File: src/rtl/ex_result_pkg.sv
// Shared op codes, entry layout and result resolution
// for the execute-stage result register.
package ex_result_pkg;

  localparam int XLEN = 64;

  localparam logic [3:0] EX_OP_ARITH = 4'd0;
  localparam logic [3:0] EX_OP_SLT   = 4'd1;
  localparam logic [3:0] EX_OP_SLTU  = 4'd2;
  localparam logic [3:0] EX_OP_BEQ   = 4'd8;
  localparam logic [3:0] EX_OP_BNE   = 4'd9;
  localparam logic [3:0] EX_OP_BLT   = 4'd10;
  localparam logic [3:0] EX_OP_BGE   = 4'd11;
  localparam logic [3:0] EX_OP_BLTU  = 4'd12;
  localparam logic [3:0] EX_OP_BGEU  = 4'd13;

  typedef struct packed {
    logic            illegal;
    logic            we;
    logic [4:0]      rd;
    logic [XLEN-1:0] data;
    logic            taken;
    logic [XLEN-1:0] target;
  } ex_ent_t;

  localparam int ENT_W = $bits(ex_ent_t);

  function automatic ex_ent_t ex_resolve(
    input logic [3:0]      op,
    input logic [4:0]      rd,
    input logic [XLEN-1:0] target,
    input logic [XLEN-1:0] y,
    input logic            altb,
    input logic            altbu,
    input logic            zero
  );
    ex_ent_t r;
    logic    tk;
    r    = '0;
    tk   = 1'b0;
    r.rd = rd;
    unique case (op)
      EX_OP_ARITH: begin
        r.data = y;
        r.we   = |rd;
      end
      EX_OP_SLT: begin
        r.data = XLEN'(altb);
        r.we   = |rd;
      end
      EX_OP_SLTU: begin
        r.data = XLEN'(altbu);
        r.we   = |rd;
      end
      EX_OP_BEQ:  tk = zero;
      EX_OP_BNE:  tk = ~zero;
      EX_OP_BLT:  tk = altb;
      EX_OP_BGE:  tk = ~altb;
      EX_OP_BLTU: tk = altbu;
      EX_OP_BGEU: tk = ~altbu;
      default: begin
        r.illegal = 1'b1;
        r.rd      = '0;
      end
    endcase
    r.taken  = tk;
    r.target = tk ? target : '0;
    return r;
  endfunction

endpackage

File: src/rtl/ex_result_fifo.sv
// Generic DEPTH x W register FIFO with occupancy count
// and synchronous flush.
module ex_result_fifo #(
  parameter int W     = 8,
  parameter int DEPTH = 2
) (
  input  logic                       clk,
  input  logic                       reset,
  input  logic                       flush_i,
  input  logic                       push_valid_i,
  output logic                       push_ready_o,
  input  logic [W-1:0]               push_data_i,
  input  logic                       pop_ready_i,
  output logic [W-1:0]               pop_data_o,
  output logic [$clog2(DEPTH+1)-1:0] count_o
);

  localparam int PW = $clog2(DEPTH);
  localparam int CW = $clog2(DEPTH+1);

  logic [W-1:0]  mem_q [DEPTH];
  logic [PW-1:0] wr_ptr_q, wr_ptr_d;
  logic [PW-1:0] rd_ptr_q, rd_ptr_d;
  logic [CW-1:0] count_q, count_d;
  logic          push, pop;

  assign push_ready_o = ~reset & (count_q != CW'(DEPTH));
  assign push = push_valid_i & push_ready_o & ~flush_i;
  assign pop  = (count_q != '0) & pop_ready_i & ~flush_i;

  always_comb begin
    wr_ptr_d = wr_ptr_q;
    rd_ptr_d = rd_ptr_q;
    count_d  = count_q;
    if (flush_i) begin
      wr_ptr_d = '0;
      rd_ptr_d = '0;
      count_d  = '0;
    end else begin
      if (push) wr_ptr_d = wr_ptr_q + 1'b1;
      if (pop)  rd_ptr_d = rd_ptr_q + 1'b1;
      if (push && !pop) count_d = count_q + 1'b1;
      if (pop && !push) count_d = count_q - 1'b1;
    end
  end

  always_ff @(posedge clk or posedge reset) begin
    if (reset) begin
      wr_ptr_q <= '0;
      rd_ptr_q <= '0;
      count_q  <= '0;
      for (int i = 0; i < DEPTH; i++) mem_q[i] <= '0;
    end else begin
      wr_ptr_q <= wr_ptr_d;
      rd_ptr_q <= rd_ptr_d;
      count_q  <= count_d;
      if (push) mem_q[wr_ptr_q] <= push_data_i;
    end
  end

  assign pop_data_o = mem_q[rd_ptr_q];
  assign count_o    = count_q;

endmodule

File: src/rtl/ex_result_stage.sv
// Execute-stage result register: resolves SLT/branch results
// and buffers them for writeback over valid/ready.
module ex_result_stage
  import ex_result_pkg::*;
#(
  parameter int DEPTH = 2
) (
  input  logic            clk,
  input  logic            reset,
  input  logic            flush,
  input  logic            in_valid,
  output logic            in_ready,
  input  logic [3:0]      in_op,
  input  logic [4:0]      in_rd,
  input  logic [XLEN-1:0] in_target,
  input  logic [XLEN-1:0] in_y,
  input  logic            in_altb,
  input  logic            in_altbu,
  input  logic            in_zero,
  output logic            out_valid,
  input  logic            out_ready,
  output logic            wb_we,
  output logic [4:0]      wb_rd,
  output logic [XLEN-1:0] wb_data,
  output logic            br_taken,
  output logic [XLEN-1:0] br_target,
  output logic            illegal
);

  ex_ent_t                    ent_in, head_raw, head;
  logic [ENT_W-1:0]           head_bits;
  logic [$clog2(DEPTH+1)-1:0] count;

  assign ent_in = ex_resolve(in_op, in_rd, in_target, in_y,
                             in_altb, in_altbu, in_zero);

  ex_result_fifo #(
    .W     (ENT_W),
    .DEPTH (DEPTH)
  ) u_fifo (
    .clk          (clk),
    .reset        (reset),
    .flush_i      (flush),
    .push_valid_i (in_valid),
    .push_ready_o (in_ready),
    .push_data_i  (ent_in),
    .pop_ready_i  (out_ready),
    .pop_data_o   (head_bits),
    .count_o      (count)
  );

  // Stale storage must never leak out once the FIFO drains.
  assign out_valid = (count != '0);
  assign head_raw  = ex_ent_t'(head_bits);
  assign head      = out_valid ? head_raw : '0;

  assign wb_we     = head.we;
  assign wb_rd     = head.rd;
  assign wb_data   = head.data;
  assign br_taken  = head.taken;
  assign br_target = head.target;
  assign illegal   = head.illegal;

endmodule
File: config.mk
export PLATFORM = asap7
export DESIGN_NAME = ex_result_stage
export DESIGN_NICKNAME = d
export VERILOG_FILES = /design/src/rtl/ex_result_pkg.sv /design/src/rtl/ex_result_fifo.sv /design/src/rtl/ex_result_stage.sv
export SDC_FILE = /design/constraint.sdc
export NUM_CORES = 1
export LEC_CHECK = 0
export BUFFER_PORTS_ARGS = -buffer_cell BUFx2_ASAP7_75t_R
export CAP_MARGIN = 20
export CORE_MARGIN = 1
export CORE_UTILIZATION = 37
export CORNER = WC
export CTS_CLUSTER_SIZE = 8
export DETAILED_ROUTE_END_ITERATION = 10
export PLACE_DENSITY = 0.55
export SLEW_MARGIN = 15
export SYNTH_ARGS = -nofsm -noshare
export SYNTH_HDL_FRONTEND = slang
export SYNTH_HIERARCHICAL = 1
export SYNTH_MINIMUM_KEEP_SIZE = 0
export SYNTH_SLANG_ARGS = --single-unit
export TNS_END_PERCENT = 30
File: constraint.sdc
# times in ps, capacitances in fF
create_clock -name clk -period 1470 [get_ports clk]
set_input_delay 147 -clock clk [delete_from_list [all_inputs] [get_ports clk]]
set_output_delay 147 -clock clk [all_outputs]
set_load 2 [all_outputs]
Word level (Yosys, flattened, before mapping) --
Index checks and enable logic that the tools add are counted.
Word-level totals: register bits after elaboration 276, word-level logic and storage cells 66, output and inout bits 138, bits of input ports 145
Operators by class: $lt $le $gt $ge 3, eq/ne operators 9, bitwise gates (word level) 12, multiplexer cells 20, add/subtract/negate cells 4, reduce and logical (&&, ||, !) cells 13
Operators with widths (number):
- 2-to-1 mux 136 bit | 5
- bitwise mux 272 bit | 1
- case mux 64 bit (3 select lines) | 1
- demux 136 bit (select 1 bit) | 1
- 2-to-1 mux 64 bit | 1
- == test 4 bit, second input constant | 6
- OR reduction 9 bit | 1
- 2-to-1 mux 1 bit | 6
- 2-to-1 mux 2 bit | 3
- case mux 1 bit (6 select lines) | 1
- nonzero test 2 bit | 3
- AND 1 bit | 5
- 2-to-1 mux 5 bit | 1
- inverter 1 bit | 5
- OR reduction 5 bit | 1
- == test 4 x 1 -> 1 bit, second input constant | 1
- == test 4 x 2 -> 1 bit, second input constant | 1
- >= comparator 2 bit, second input constant | 2
- zero test 4 bit | 1
- inverter 1 -> 2 bit | 2
- logical AND 1 bit | 3
- nonzero test 3 bit | 1
- OR reduction 3 bit | 1
- adder 1 bit, second input constant | 2
- other kinds (5) | 6

Logic depth before layout (Yosys ltp) --
Gate-level depths: netlist of the first run.
word-level depth 8, gate-level depth with buffers 8

Hierarchy --
Netlist of the first run, hierarchy kept.
Modules (own cells, without submodules):
- ex_result_fifo | times used 1, area each 206.394 sq um, cells each 1513
- ex_result_stage | times used 1, area each 52.357 sq um, cells each 565

Worst setup path before layout of the first run --
OpenSTA, ideal clock, no wires.
path kind input -> register, start point in reset, end point reg u_fifo/mem_q[122] (netlist name), setup time 34.1 ps, stages 7, path buffers 3, arrival 896.3 ps, data required time 1435.9 ps, path slack 539.6 ps, path through INVx3 -> OA211x2 -> BUFx6f -> BUFx3 -> BUFx2 -> AO21x1 -> OA21x2
On the way: word-level cells in the longest chain between the ends 4
Ends and longest elaborated chain:
- from (decl) | RTL line ex_result_stage.sv:9 | input logic reset,
- inverter 1 bit | RTL line ex_result_fifo.sv:27 | assign push_ready_o = ~reset & (count_q != CW'(DEPTH));
- AND 1 bit | RTL line ex_result_fifo.sv:27
- AND 1 bit (2 in a row) | RTL line ex_result_fifo.sv:28 | assign push = push_valid_i & push_ready_o & ~flush_i;
- to (signal, indexed assignment) | RTL line ex_result_fifo.sv:57 | if (push) mem_q[wr_ptr_q] <= push_data_i;
- to (decl) | RTL line ex_result_fifo.sv:21 | logic [W-1:0] mem_q [DEPTH];
No other way between the ends. A chain may end at the register's enable or synchronous reset.

Worst setup path in the final report of the first run --
start point reg u_fifo.count_q[1], in the netlist u_fifo/count_o[1], end point out br_target[37]
On the way: word-level cells in the longest chain between the ends 2
Ends and longest elaborated chain:
- from (decl) | RTL line ex_result_fifo.sv:24 | logic [CW-1:0] count_q, count_d;
- from (signal assigned) | RTL line ex_result_fifo.sv:56 | count_q <= count_d;
- nonzero test 2 bit | RTL line ex_result_stage.sv:53 | assign out_valid = (count != '0);
- 2-to-1 mux 136 bit | RTL line ex_result_stage.sv:55 | assign head = out_valid ? head_raw : '0;
- to (decl) | RTL line ex_result_stage.sv:26 | output logic [XLEN-1:0] br_target,
No other way between the ends.

==> results of run 1 <==
flip-flops by register name, summed over array words and instances, names as in the netlist:
register,count
u_fifo/count_o,2
u_fifo/mem_q,272
u_fifo/rd_ptr_q,1
u_fifo/wr_ptr_q,1
metrics by stage:
step           area [um^2]  setup WS (ps)  util [%]  power, mW
3_3_place_gp           285            611      41.1      0.495
5_1_grt                301            605      43.5      0.741
2_1_floorplan          271            540         -      0.466
6_report               301            647      43.5      0.715
4_1_cts                297            642      43.0      0.716
3_5_place_dp           285            605      41.1      0.498
per-layer routing:
layer,part of all wire [%],up-vias
M1,-,7463
M5,3.3,0
M6,0,0
M3,48,1080
M2,39,11000
M4,8.7,220
M7,0,-
cells in the final DEF, fill, tap and decap left out, types with 6 or more instances in the layout:
master and count:
AO21x1_ASAP7_75t_R 275, BUFx2_ASAP7_75t_R 287, BUFx16f_ASAP7_75t_R 40, OA21x2_ASAP7_75t_R 411, BUFx3_ASAP7_75t_R 8, OR3x2_ASAP7_75t_R 49
AND2x2_ASAP7_75t_R 212, BUFx12f_ASAP7_75t_R 6, OR3x1_ASAP7_75t_R 16, NAND2x1_ASAP7_75t_R 136, BUFx5_ASAP7_75t_R 12, DFFASRHQNx1_ASAP7_75t_R 276
AND3x1_ASAP7_75t_R 70, AND4x1_ASAP7_75t_R 130, INVx1_ASAP7_75t_R 281, TIEHIx1_ASAP7_75t_R 276
worst max-delay path: stages, from the launching register on:
cell and delay (ps):
DFFASRHQNx1_ASAP7_75t_R 109, INVx1_ASAP7_75t_R 40, OR2x2_ASAP7_75t_R 109, BUFx6f_ASAP7_75t_R 124, AND2x2_ASAP7_75t_R 68, BUFx2_ASAP7_75t_R 34
area by class of cell:
type	count	area, um^2	area share (%)
clock buffer	41	12.4	4.13
tie	276	12.1	4.01
tap	243	7.09	2.36
inverter	283	12.5	4.17
clock inverter	3	0.365	0.121
sequential	276	105	34.8
timing repair buffer	324	26.9	8.95
multi-input combinational	1320	125	41.5
logic make-up (layout without fill, tap and decap cells):
group	count (synthesis)	count (layout)
AND/OR/NAND/NOR	623	623
XOR/XNOR	3	3
other	1	276
AO/OA/AOI/OAI	694	694
flip-flops	276	276
buffers and inverters	481	651
how the worst min path moves through the flow:
stage,from,endpoint,cells after the start
CTS,reset,u_fifo/mem_q[137],2
detailed placement,u_fifo/mem_q[21],u_fifo/mem_q[21],3
finish,reset,u_fifo/mem_q[65],2
global placement,u_fifo/mem_q[74],u_fifo/mem_q[74],3
global route,reset,u_fifo/count_o[0],2
floorplan,u_fifo/mem_q[0],u_fifo/mem_q[0],3
power by group through the flow:
stage          sequential, mW  combinational (mW)  clock (mW)
6_report                0.251               0.247       0.216
5_1_grt                 0.254               0.261       0.226
4_1_cts                 0.251               0.246       0.219
3_5_place_dp            0.253               0.245           0
3_3_place_gp            0.253               0.242           0
2_1_floorplan           0.252               0.214           0
==> results by group, run 1 <==
Critical path
  • Startpoint type of the worst setup path: flop
  • Startpoint of the worst register-to-register path: u_fifo/count_o[0]
  • Setup crit end kind: output port
  • Crit path from: u_fifo/count_o[1]
  • Worst endpoint required time: 1323 ps
  • Arrival time worst endpoint: 676 ps
  • Capture point of the worst path: br_target[37]
  • Register-to-register setup slack: 688 ps
  • Critical R2R Capture: u_fifo/mem_q[149]
  • CP Max Fanout: 104
  • WS Path Type: flop to output port
  • Number of cells traversed by the worst register-to-register path: 8

Synthesis
  • Post-synthesis adder-cell area fraction: 0%
  • Fraction of the mapped netlist area in compound gates: 25.9%
  • Sequential cell area fraction in the yosys report: 40.4%
  • Leading register cell type out of synthesis: DFFASRHQNx1_ASAP7_75t_R
  • Post-synthesis cell type with the largest combined area: DFFASRHQNx1_ASAP7_75t_R
  • Cell types with the highest counts after synthesis: 411 x OA21x2_ASAP7_75t_R, 281 x INVx1_ASAP7_75t_R, 276 x AO21x1_ASAP7_75t_R, 276 x DFFASRHQNx1_ASAP7_75t_R, 212 x AND2x2_ASAP7_75t_R
  • Gate count of the mapped netlist: 2078
  • XOR/XNOR share of the synthesized area: 0.192%
  • Synth Cell Area: 259 um^2
  • Fraction of the mapped netlist area in simple logic gates: 22.1%
  • Yosys warning count: 33
  • Synth cell types: 30
  • Count of state elements after synthesis: 276
  • Synth top area cells: DFFASRHQNx1_ASAP7_75t_R 40%, OA21x2_ASAP7_75t_R 16%, AO21x1_ASAP7_75t_R 9.3%
  • Average cell area after synthesis: 0.125 um^2
  • Async set-or-reset flop fraction in the synthesized netlist: 100%
  • Yosys top cell area share: 40.4%
  • Dominant combinational cell family by area after synthesis: compound AO/OA/AOI/OAI gates
  • Most instantiated library cell after synthesis: OA21x2_ASAP7_75t_R

Power and ir drop
  • Peak supply drop: 0.000845 V
  • Leakage Power: 3280 nW
  • Switching power total: 204 uW
  • Clock Power Share: 30.3%
  • Share of power burned in registers: 35.1%
  • Power per Cell Area: 2380 nW/um^2
  • Fraction of power consumed by combinational cells: 34.6%
  • P_int: 508 uW
  • Switching part of the total: 28.5%

Timing
  • Max Clock Freq: 1210 MHz
  • Setup tns final: 0 ps
  • Max Transition Viols Final: 0
  • Final Cycle Share: 56.0%
  • Hold Violations, Final: 0
  • Hold Slack: 50.1 ps
  • Number of setup violations in the final report: 0
  • Tightest slew margin relative to the limit: 14.7%
  • Setup clock skew after layout: 13.1 ps
  • Final Critical Period: 823 ps
  • Setup repair after global routing missed its margin: no
  • Worst Tran Pin Value: 273 ps

Drt
  • Post-route M2 wirelength: 2.60 mm
  • Via density per instance: 7.16
  • Initial DRT Pass Iterations: 4
  • Starting DRT DRC Count: 469
  • Detail Route M4 WL: 576 um
  • Detail Route Antenna Nets: 0
  • Via Count: 19800
  • Routed wire length on M3: 3.20 mm
  • Wire length per cell: 2.39 um
  • Post-route DRC: 0
  • Post-detailed-routing wire length: 6.60 mm

CTS
  • Maximum count of clock buffers along a single path: 3
  • Clk slew on worst S/H paths: 15 ps
  • TritonCTS sink count: 276
  • Hold-fix buffer count after cts: 0
  • Number of buffers inserted during clock tree synthesis: 40
  • Post-CTS resize count: 0
  • Clock latency on the worst-skew pair: 133 ps
  • Number of buffers inserted by post-CTS setup repair: 0
  • TritonCTS clock tree: built
  • Number of H-tree levels: 2
  • Root buffer selected by CTS: BUFx8_ASAP7_75t_R

Cells and area
  • Share of post-route cells with drive strength above 1: 41.7%
  • Fillcell total: 3674
  • Number of nets in the layout: 2666
  • Number of antenna diodes: 0
  • Layout Area Growth over Synthesis: 16.3%
  • Final standard cell count with taps included and fillers excluded: 2766

Run
  • Count of max-cap constraint violations: 0

Run status
  • Outcome: finished, final reports clean

Place
  • Number of placed cells counting well taps: 2708
  • Buffers on Ports: 282
  • RD Place Congestion: 0.544
  • HPWL after DPL: 4.16 mm

Min path
  • Hold Path Class: input port to async pin

Global route
  • Via count of the first global-routing pass: 18000
  • Most congested layer reported by global routing: M2
  • M4 routing resource usage after global routing: 2.57%
  • Global route total overflow: 0
  • M2 track utilization from global routing: 23.1%
  • All-Layer GR Usage: 9.67%
  • First-pass GRT wire length: 10.1 mm
  • GR Util M3: 19.6%
  • Maximum number of pins on one net before global-route repair: 105

Floorplan
  • Placement Rows: 97
  • Initial standard-cell utilization of the core: 37.4%
  • Vert. Die Dim: 28.4 um
  • Die area: 809 um^2
  • Overall die width: 28.4 um
  • Area of the placeable core: 692 um^2
  • Boundary pin count: 283
(Power assumes the default switching activity.)
==> run 2: changes to the inputs <==
--- a/config.mk
+++ b/config.mk
@@ -5,6 +5,7 @@
 export SDC_FILE = /design/constraint.sdc
 export NUM_CORES = 1
 export LEC_CHECK = 0
+export ABC_AREA = 1
 export BUFFER_PORTS_ARGS = -buffer_cell BUFx2_ASAP7_75t_R
 export CAP_MARGIN = 20
 export CORE_MARGIN = 1
@@ -12,7 +13,7 @@
 export CORNER = WC
 export CTS_CLUSTER_SIZE = 8
 export DETAILED_ROUTE_END_ITERATION = 10
-export PLACE_DENSITY = 0.55
+export PLACE_DENSITY = 0.58
 export SLEW_MARGIN = 15
 export SYNTH_ARGS = -nofsm -noshare
 export SYNTH_HDL_FRONTEND = slang
==> constraint.sdc (replaced) <==
# times in ps, capacitances in fF
create_clock -name clk -period 670 [get_ports clk]
set_input_delay 67 -clock clk [delete_from_list [all_inputs] [get_ports clk]]
set_output_delay 67 -clock clk [all_outputs]
set_load 2 [all_outputs]
==> results by group, run 2 <==
Run status
  • Outcome: finished, final reports clean

Synthesis
  • Synth Cell Area: 234 um^2
  • Average cell area after synthesis: 0.133 um^2
  • Sequential cell area fraction in the yosys report: 44.7%
  • Yosys top cell area share: 44.7%
  • Cell types with the highest counts after synthesis: 439 x NOR2x1_ASAP7_75t_R, 325 x AO21x1_ASAP7_75t_R, 276 x DFFASRHQNx1_ASAP7_75t_R, 218 x INVx1_ASAP7_75t_R, 201 x AND2x2_ASAP7_75t_R
  • Count of state elements after synthesis: 276
  • Async set-or-reset flop fraction in the synthesized netlist: 100%
  • Yosys warning count: 33
  • Post-synthesis cell type with the largest combined area: DFFASRHQNx1_ASAP7_75t_R
  • Synth top area cells: DFFASRHQNx1_ASAP7_75t_R 45%, NOR2x1_ASAP7_75t_R 16%, AO21x1_ASAP7_75t_R 12%
  • Leading register cell type out of synthesis: DFFASRHQNx1_ASAP7_75t_R
  • Gate count of the mapped netlist: 1754
  • Most instantiated library cell after synthesis: NOR2x1_ASAP7_75t_R
  • Synth cell types: 27

Floorplan
  • Initial standard-cell utilization of the core: 37.5%
  • Overall die width: 27.1 um
  • Placement Rows: 92
  • Area of the placeable core: 624 um^2
  • Boundary pin count: 283
  • Die area: 737 um^2
  • Vert. Die Dim: 27.1 um

Drt
  • Wire length per cell: 1.97 um
  • Detail Route Antenna Nets: 0
  • Initial DRT Pass Iterations: 5
  • Starting DRT DRC Count: 359
  • Post-route DRC: 0
  • Via density per instance: 6.16
  • Post-detailed-routing wire length: 5.12 mm
  • Via Count: 16000

Cells and area
  • Number of antenna diodes: 0
  • Commonest cells after routing, fill and taps aside: 439 x NOR2x1_ASAP7_75t_R, 385 x BUFx2_ASAP7_75t_R, 325 x AO21x1_ASAP7_75t_R, 276 x DFFASRHQNx1_ASAP7_75t_R, 276 x TIEHIx1_ASAP7_75t_R
  • Layout Area Growth over Synthesis: 20.6%
  • Number of nets in the layout: 2512
  • Most frequent standard cell in the layout excluding fill and tap cells: NOR2x1_ASAP7_75t_R
  • Share of post-route cells with drive strength above 1: 34.0%
  • Final standard cell count with taps included and fillers excluded: 2598
  • Largest register by flop count: u_fifo/mem_q
  • Number of flip-flops in the largest register: 272

Critical path
  • Ordered list of cells on the worst path: INVx1 -> NOR2x1 -> INVx4 -> BUFx10 -> AND2x2 -> BUFx2
  • WS Path Type: flop to output port
  • Setup crit end kind: output port
  • Startpoint of the worst register-to-register path: u_fifo/count_o[0]
  • Cell with the biggest individual delay on the critical path: DFFASRHQNx1_ASAP7_75t_R
  • Number of cells traversed by the worst register-to-register path: 7
  • Critical R2R Capture: u_fifo/mem_q[207]
  • Arrival time worst endpoint: 570 ps
  • Worst endpoint required time: 603 ps
  • Register-to-register setup slack: 115 ps
  • CP Max Fanout: 52
  • Delay contributed by the slowest stage of the critical path: 112 ps
  • Startpoint type of the worst setup path: flop

Timing
  • Setup repair after global routing missed its margin: no
  • Max Transition Viols Final: 0
  • Worst Tran Pin Value: 259 ps
  • Setup tns final: 0 ps
  • Final Critical Period: 637 ps
  • Number of setup violations in the final report: 0
  • Final Cycle Share: 95.1%
  • Max Clock Freq: 1570 MHz
  • Tightest slew margin relative to the limit: 19.0%
  • Setup clock skew after layout: 11.5 ps
  • Hold Violations, Final: 0

CTS
  • Clk slew on worst S/H paths: 14 ps
  • Number of H-tree levels: 2
  • TritonCTS clock tree: built
  • Maximum count of clock buffers along a single path: 3
  • Number of buffers inserted during clock tree synthesis: 40
  • Clock latency on the worst-skew pair: 128 ps
  • Root buffer selected by CTS: BUFx8_ASAP7_75t_R
  • TritonCTS sink count: 276

Min path
  • Hold Path Class: input port to async pin

Power and ir drop
  • Power per Cell Area: 5140 nW/um^2
  • Leakage Power: 3290 nW
  • Peak supply drop: 0.00173 V

Global route
  • Maximum number of pins on one net before global-route repair: 91
  • First-pass GRT wire length: 8.10 mm
  • All-Layer GR Usage: 8.42%
  • Via count of the first global-routing pass: 15600
  • Global route total overflow: 0

Place
  • HPWL after DPL: 3.64 mm
  • Buffers on Ports: 282
  • RD Place Congestion: 0.551
  • Number of placed cells counting well taps: 2477

Run
  • Count of max-cap constraint violations: 0
## run 2: changes by cell type after synthesis, sizes merged, moves of 6 or more
cell	delta
NOR2	+486
OA21	-411
AO21	+135
AND4	-130
NAND2	-128
BUF	-77
AND3	-68
OR3	-65
INV	-63
AND2	-11
OAI21	+6
## run 2: area by class of cell
class                      count  area (um^2)
tie                          276         12.1
fill                        3251          342
multi-input combinational   1136          105
timing repair buffer         417         31.9
clock inverter                 1       0.0729
inverter                     220         9.86
clock buffer                  41         12.4
tap                          231         6.74
sequential                   276          105
## run 2: what timing repair did
item / CTS / global route
hold endpoints to repair: 191 / 11
resized for setup: 0 / 2
setup endpoints to repair: 0 / 72
setup buffers: 0 / 1
hold buffers: 70 / 8
## run 2: layer usage
| metal | GRT usage [%] | wire length, um | vias up |
|---|---|---|---|
| M3 | 16.7 | 2390 | 792 |
| M4 | 2.45 | 397 | 195 |
| M2 | 20.3 | 2150 | 8719 |
| M7 | 0 | 0 | - |
| M5 | 1.88 | 173 | 0 |
| M6 | 0 | 0 | 0 |
| M1 | - | - | 6298 |
## run 2: logic make-up after synthesis
family	count (synthesis)	share of synthesized area (%)
buffers and inverters	341	10.6
AND/OR/NAND/NOR	710	28.0
other	1	0.0187
XOR/XNOR	2	0.143
AO/OA/AOI/OAI	424	16.6
flip-flops	276	44.7
## run 2: critical path, delay by kind of cell (launching register included)
kind,cells,cell delay (ps)
buffers and inverters,4,202
DFF,1,112
and+or+nand+nor,2,88
## run 2: per-stage QoR
stage / instance area [um^2] / util, % / power, mW / setup slack (ps) / hold slack (ps)
after floorplan: 246 / - / 0.904 / 42.8 / 94.3
after global placement: 264 / 42.3 / 0.977 / 157 / 111
after detailed placement: 264 / 42.3 / 0.982 / 150 / 111
after CTS: 281 / 45.1 / 1.46 / 1.03 / 0.0415
after global routing: 282 / 45.2 / 1.51 / 6.88 / 0.0298
final: 282 / 45.2 / 1.45 / 32.6 / 2.76
## run 2: report_power, final
part           switching [mW]  internal (mW)  leakage [nW]  total (mW)
logic                   0.234          0.236          2440       0.472
clock network           0.159          0.305           272       0.465
registers              0.0787          0.433           582       0.512
total                   0.472          0.974          3290        1.45
## run 2: worst max path at each step
stage	startpoint	end	slack [ps]
final	u_fifo/count_o[0]	wb_rd[2]	33
after global routing	u_fifo/count_o[0]	wb_rd[0]	7
after CTS	u_fifo/count_o[0]	wb_data[43]	1
after detailed placement	u_fifo/count_o[1]	u_fifo/mem_q[180]	150
after global placement	u_fifo/count_o[0]	wb_data[8]	157
after floorplan	reset	u_fifo/count_o[1]	43
==> run 3: changes to the inputs <==
--- a/config.mk
+++ b/config.mk
@@ -13,11 +13,11 @@
 export CORNER = WC
 export CTS_CLUSTER_SIZE = 8
 export DETAILED_ROUTE_END_ITERATION = 10
+export MAX_ROUTING_LAYER = M5
 export PLACE_DENSITY = 0.58
+export RECOVER_POWER = 25
 export SLEW_MARGIN = 15
 export SYNTH_ARGS = -nofsm -noshare
 export SYNTH_HDL_FRONTEND = slang
-export SYNTH_HIERARCHICAL = 1
-export SYNTH_MINIMUM_KEEP_SIZE = 0
 export SYNTH_SLANG_ARGS = --single-unit
 export TNS_END_PERCENT = 30
==> results by group, run 3 <==
Power and ir drop
  • Peak supply drop: 0.00198 V
  • Leakage Power: 2830 nW
  • Power per Cell Area: 5630 nW/um^2

Cells and area
  • Most frequent standard cell in the layout excluding fill and tap cells: BUFx2_ASAP7_75t_R
  • Number of flip-flops in the largest register: 272
  • Fillcell total: 3197
  • Largest register by flop count: u_fifo.mem_q
  • Multi-input combinational cell area: 98.7 um^2
  • Final standard cell count with taps included and fillers excluded: 2454
  • Number of nets in the layout: 2413
  • Layout Area Growth over Synthesis: 20.9%
  • Sequential cell area: 105 um^2
  • Share of post-route cells with drive strength above 1: 34.6%
  • Number of antenna diodes: 0
  • Layout Utilization: 45.2%
  • Commonest cells after routing, fill and taps aside: 501 x BUFx2_ASAP7_75t_R, 276 x DFFASRHQNx1_ASAP7_75t_R, 276 x TIEHIx1_ASAP7_75t_R, 216 x NOR2x1_ASAP7_75t_R, 147 x NAND2x1_ASAP7_75t_R
  • Final instance area: 280 um^2

Synthesis
  • Cell types with the highest counts after synthesis: 276 x DFFASRHQNx1_ASAP7_75t_R, 227 x BUFx2_ASAP7_75t_R, 216 x NOR2x1_ASAP7_75t_R, 147 x NAND2x1_ASAP7_75t_R, 146 x INVx1_ASAP7_75t_R
  • Leading register cell type out of synthesis: DFFASRHQNx1_ASAP7_75t_R
  • Fraction of the mapped netlist area in simple logic gates: 19.5%
  • Synth cell types: 25
  • Sequential cell area fraction in the yosys report: 45.2%
  • Synth top area cells: DFFASRHQNx1_ASAP7_75t_R 45%, NOR2x1_ASAP7_75t_R 8.2%, BUFx2_ASAP7_75t_R 7.1%
  • Average cell area after synthesis: 0.137 um^2
  • Synth Cell Area: 232 um^2
  • Most instantiated library cell after synthesis: DFFASRHQNx1_ASAP7_75t_R
  • Gate count of the mapped netlist: 1695
  • Count of state elements after synthesis: 276
  • Yosys warning count: 1
  • Fraction of the mapped netlist area in compound gates: 23.2%
  • XOR/XNOR share of the synthesized area: 0%
  • Post-synthesis adder-cell area fraction: 0%
  • Async set-or-reset flop fraction in the synthesized netlist: 100%
  • Yosys top cell area share: 45.2%
  • Post-synthesis cell type with the largest combined area: DFFASRHQNx1_ASAP7_75t_R
  • Dominant combinational cell family by area after synthesis: compound AO/OA/AOI/OAI gates

CTS
  • Maximum count of clock buffers along a single path: 3
  • Clock latency on the worst-skew pair: 132 ps
  • Root buffer selected by CTS: BUFx8_ASAP7_75t_R
  • Number of buffers inserted during clock tree synthesis: 40
  • TritonCTS clock tree: built
  • Clk slew on worst S/H paths: 14 ps
  • Number of H-tree levels: 2
  • TritonCTS sink count: 276
  • Post-CTS resize count: 0

Critical path
  • Setup crit end kind: output port
  • Startpoint type of the worst setup path: flop
  • WS Path Type: flop to output port
  • CP Max Fanout: 74
  • Arrival time worst endpoint: 549 ps
  • Worst endpoint required time: 603 ps

Floorplan
  • Overall die width: 27.0 um
  • Boundary pin count: 283
  • Die area: 730 um^2
  • Area of the placeable core: 620 um^2
  • Initial standard-cell utilization of the core: 37.4%
  • Vert. Die Dim: 27.0 um
  • Placement Rows: 92

Drt
  • Via density per instance: 6.69
  • Post-route DRC: 0
  • Detail Route Antenna Nets: 0
  • Wire length per cell: 2.13 um
  • Via Count: 16400
  • Initial DRT Pass Iterations: 4
  • Starting DRT DRC Count: 302
  • Post-detailed-routing wire length: 5.22 mm

Timing
  • Hold Violations, Final: 0
  • Number of setup violations in the final report: 0
  • Worst Tran Pin Value: 600 ps
  • Tightest slew margin relative to the limit: -87.4%
  • Max Clock Freq: 1620 MHz
  • Final Critical Period: 616 ps
  • Setup tns final: 0 ps
  • Max Transition Viols Final: 170
  • Final Cycle Share: 92.0%
  • Setup repair after global routing missed its margin: no
  • Hold Slack: 7.37 ps
  • Setup clock skew after layout: 13.4 ps

Global route
  • Global route total overflow: 0
  • All-Layer GR Usage: 11.2%
  • Via count of the first global-routing pass: 15800
  • Maximum number of pins on one net before global-route repair: 85
  • First-pass GRT wire length: 8.22 mm

Place
  • RD Place Congestion: 0.585
  • Number of placed cells counting well taps: 2211
  • Buffers on Ports: 282
  • HPWL after DPL: 3.40 mm
  • Post-DP Area: 253 um^2

Run status
  • Outcome: finished with violations
  • Violated checks: slew limit

Min path
  • Hold Path Class: input port to flop

Run
  • Count of max-cap constraint violations: 0
[run 3: where the power goes]
part           internal [mW]  leakage, nW  total [mW]  switching, mW
clock network          0.309          278       0.475          0.166
logic                  0.259         1920       0.528          0.267
registers              0.504          629       0.571         0.0660
total                   1.07         2830        1.57          0.500
[run 3: area by class of cell]
| type | count | area share, % |
|---|---|---|
| clock buffer | 41 | 4.44 |
| clock inverter | 3 | 0.130 |
| inverter | 148 | 2.33 |
| multi-input combinational | 999 | 35.3 |
| sequential | 276 | 37.4 |
| tap | 184 | 1.92 |
| tie | 276 | 4.31 |
| timing repair buffer | 527 | 14.2 |
[run 3: cell families (layout without fill, tap and decap cells)]
family | after synthesis | count (layout)
compound gates | 496 | 496
simple gates | 503 | 503
buf+inv | 419 | 719
flops | 276 | 276
other cells | 1 | 276
[run 3: routing by layer]
layer  global-route usage [%]  vias up  wire length [um]
M1                          -     6241                 -
M2                       19.8     9166              2020
M3                       17.4      791              2550
M4                       2.52      231               433
M5                       2.29        0               214
M6                          -        0                 0
M7                          -        -                 0
[run 3: through the flow]
step / power, mW / setup WS [ps]
4_1_cts: 1.58 / 53.1
3_3_place_gp: 1.08 / 144
5_1_grt: 1.63 / 23.5
2_1_floorplan: 1.03 / 17.4
3_5_place_dp: 1.09 / 130
6_report: 1.57 / 53.9
[run 3: worst max-delay path, stage by stage, from the launching register on]
cell and delay [ps]:
DFFASRHQNx1_ASAP7_75t_R 124, BUFx5_ASAP7_75t_R 124, NAND2x1_ASAP7_75t_R 27, OA211x2_ASAP7_75t_R 67
BUFx2_ASAP7_75t_R 39
[run 3: final timing paths]
check / slack (ps) / end / cells after the start / start
worst max-delay path: 54 / wb_data[36] / 4 / u_fifo.rd_ptr_q
worst min-delay path: 7 / u_fifo.rd_ptr_q / 4 / flush
worst max register to register: 96 / u_fifo.mem_q[230] / 7 / u_fifo.count_o[1]
worst min register to register: 101 / u_fifo.mem_q[34] / 3 / u_fifo.mem_q[34]
max in group asynchronous: 65 / u_fifo.mem_q[228] / 4 / reset
min in group asynchronous: 129 / u_fifo.mem_q[5] / 3 / reset
[run 3: timing repair]
action	in CTS	in global routing
setup buffers	0	0
hold buffers	199	0
endpoints found under the setup margin	0	0
hold endpoints to repair	351	0
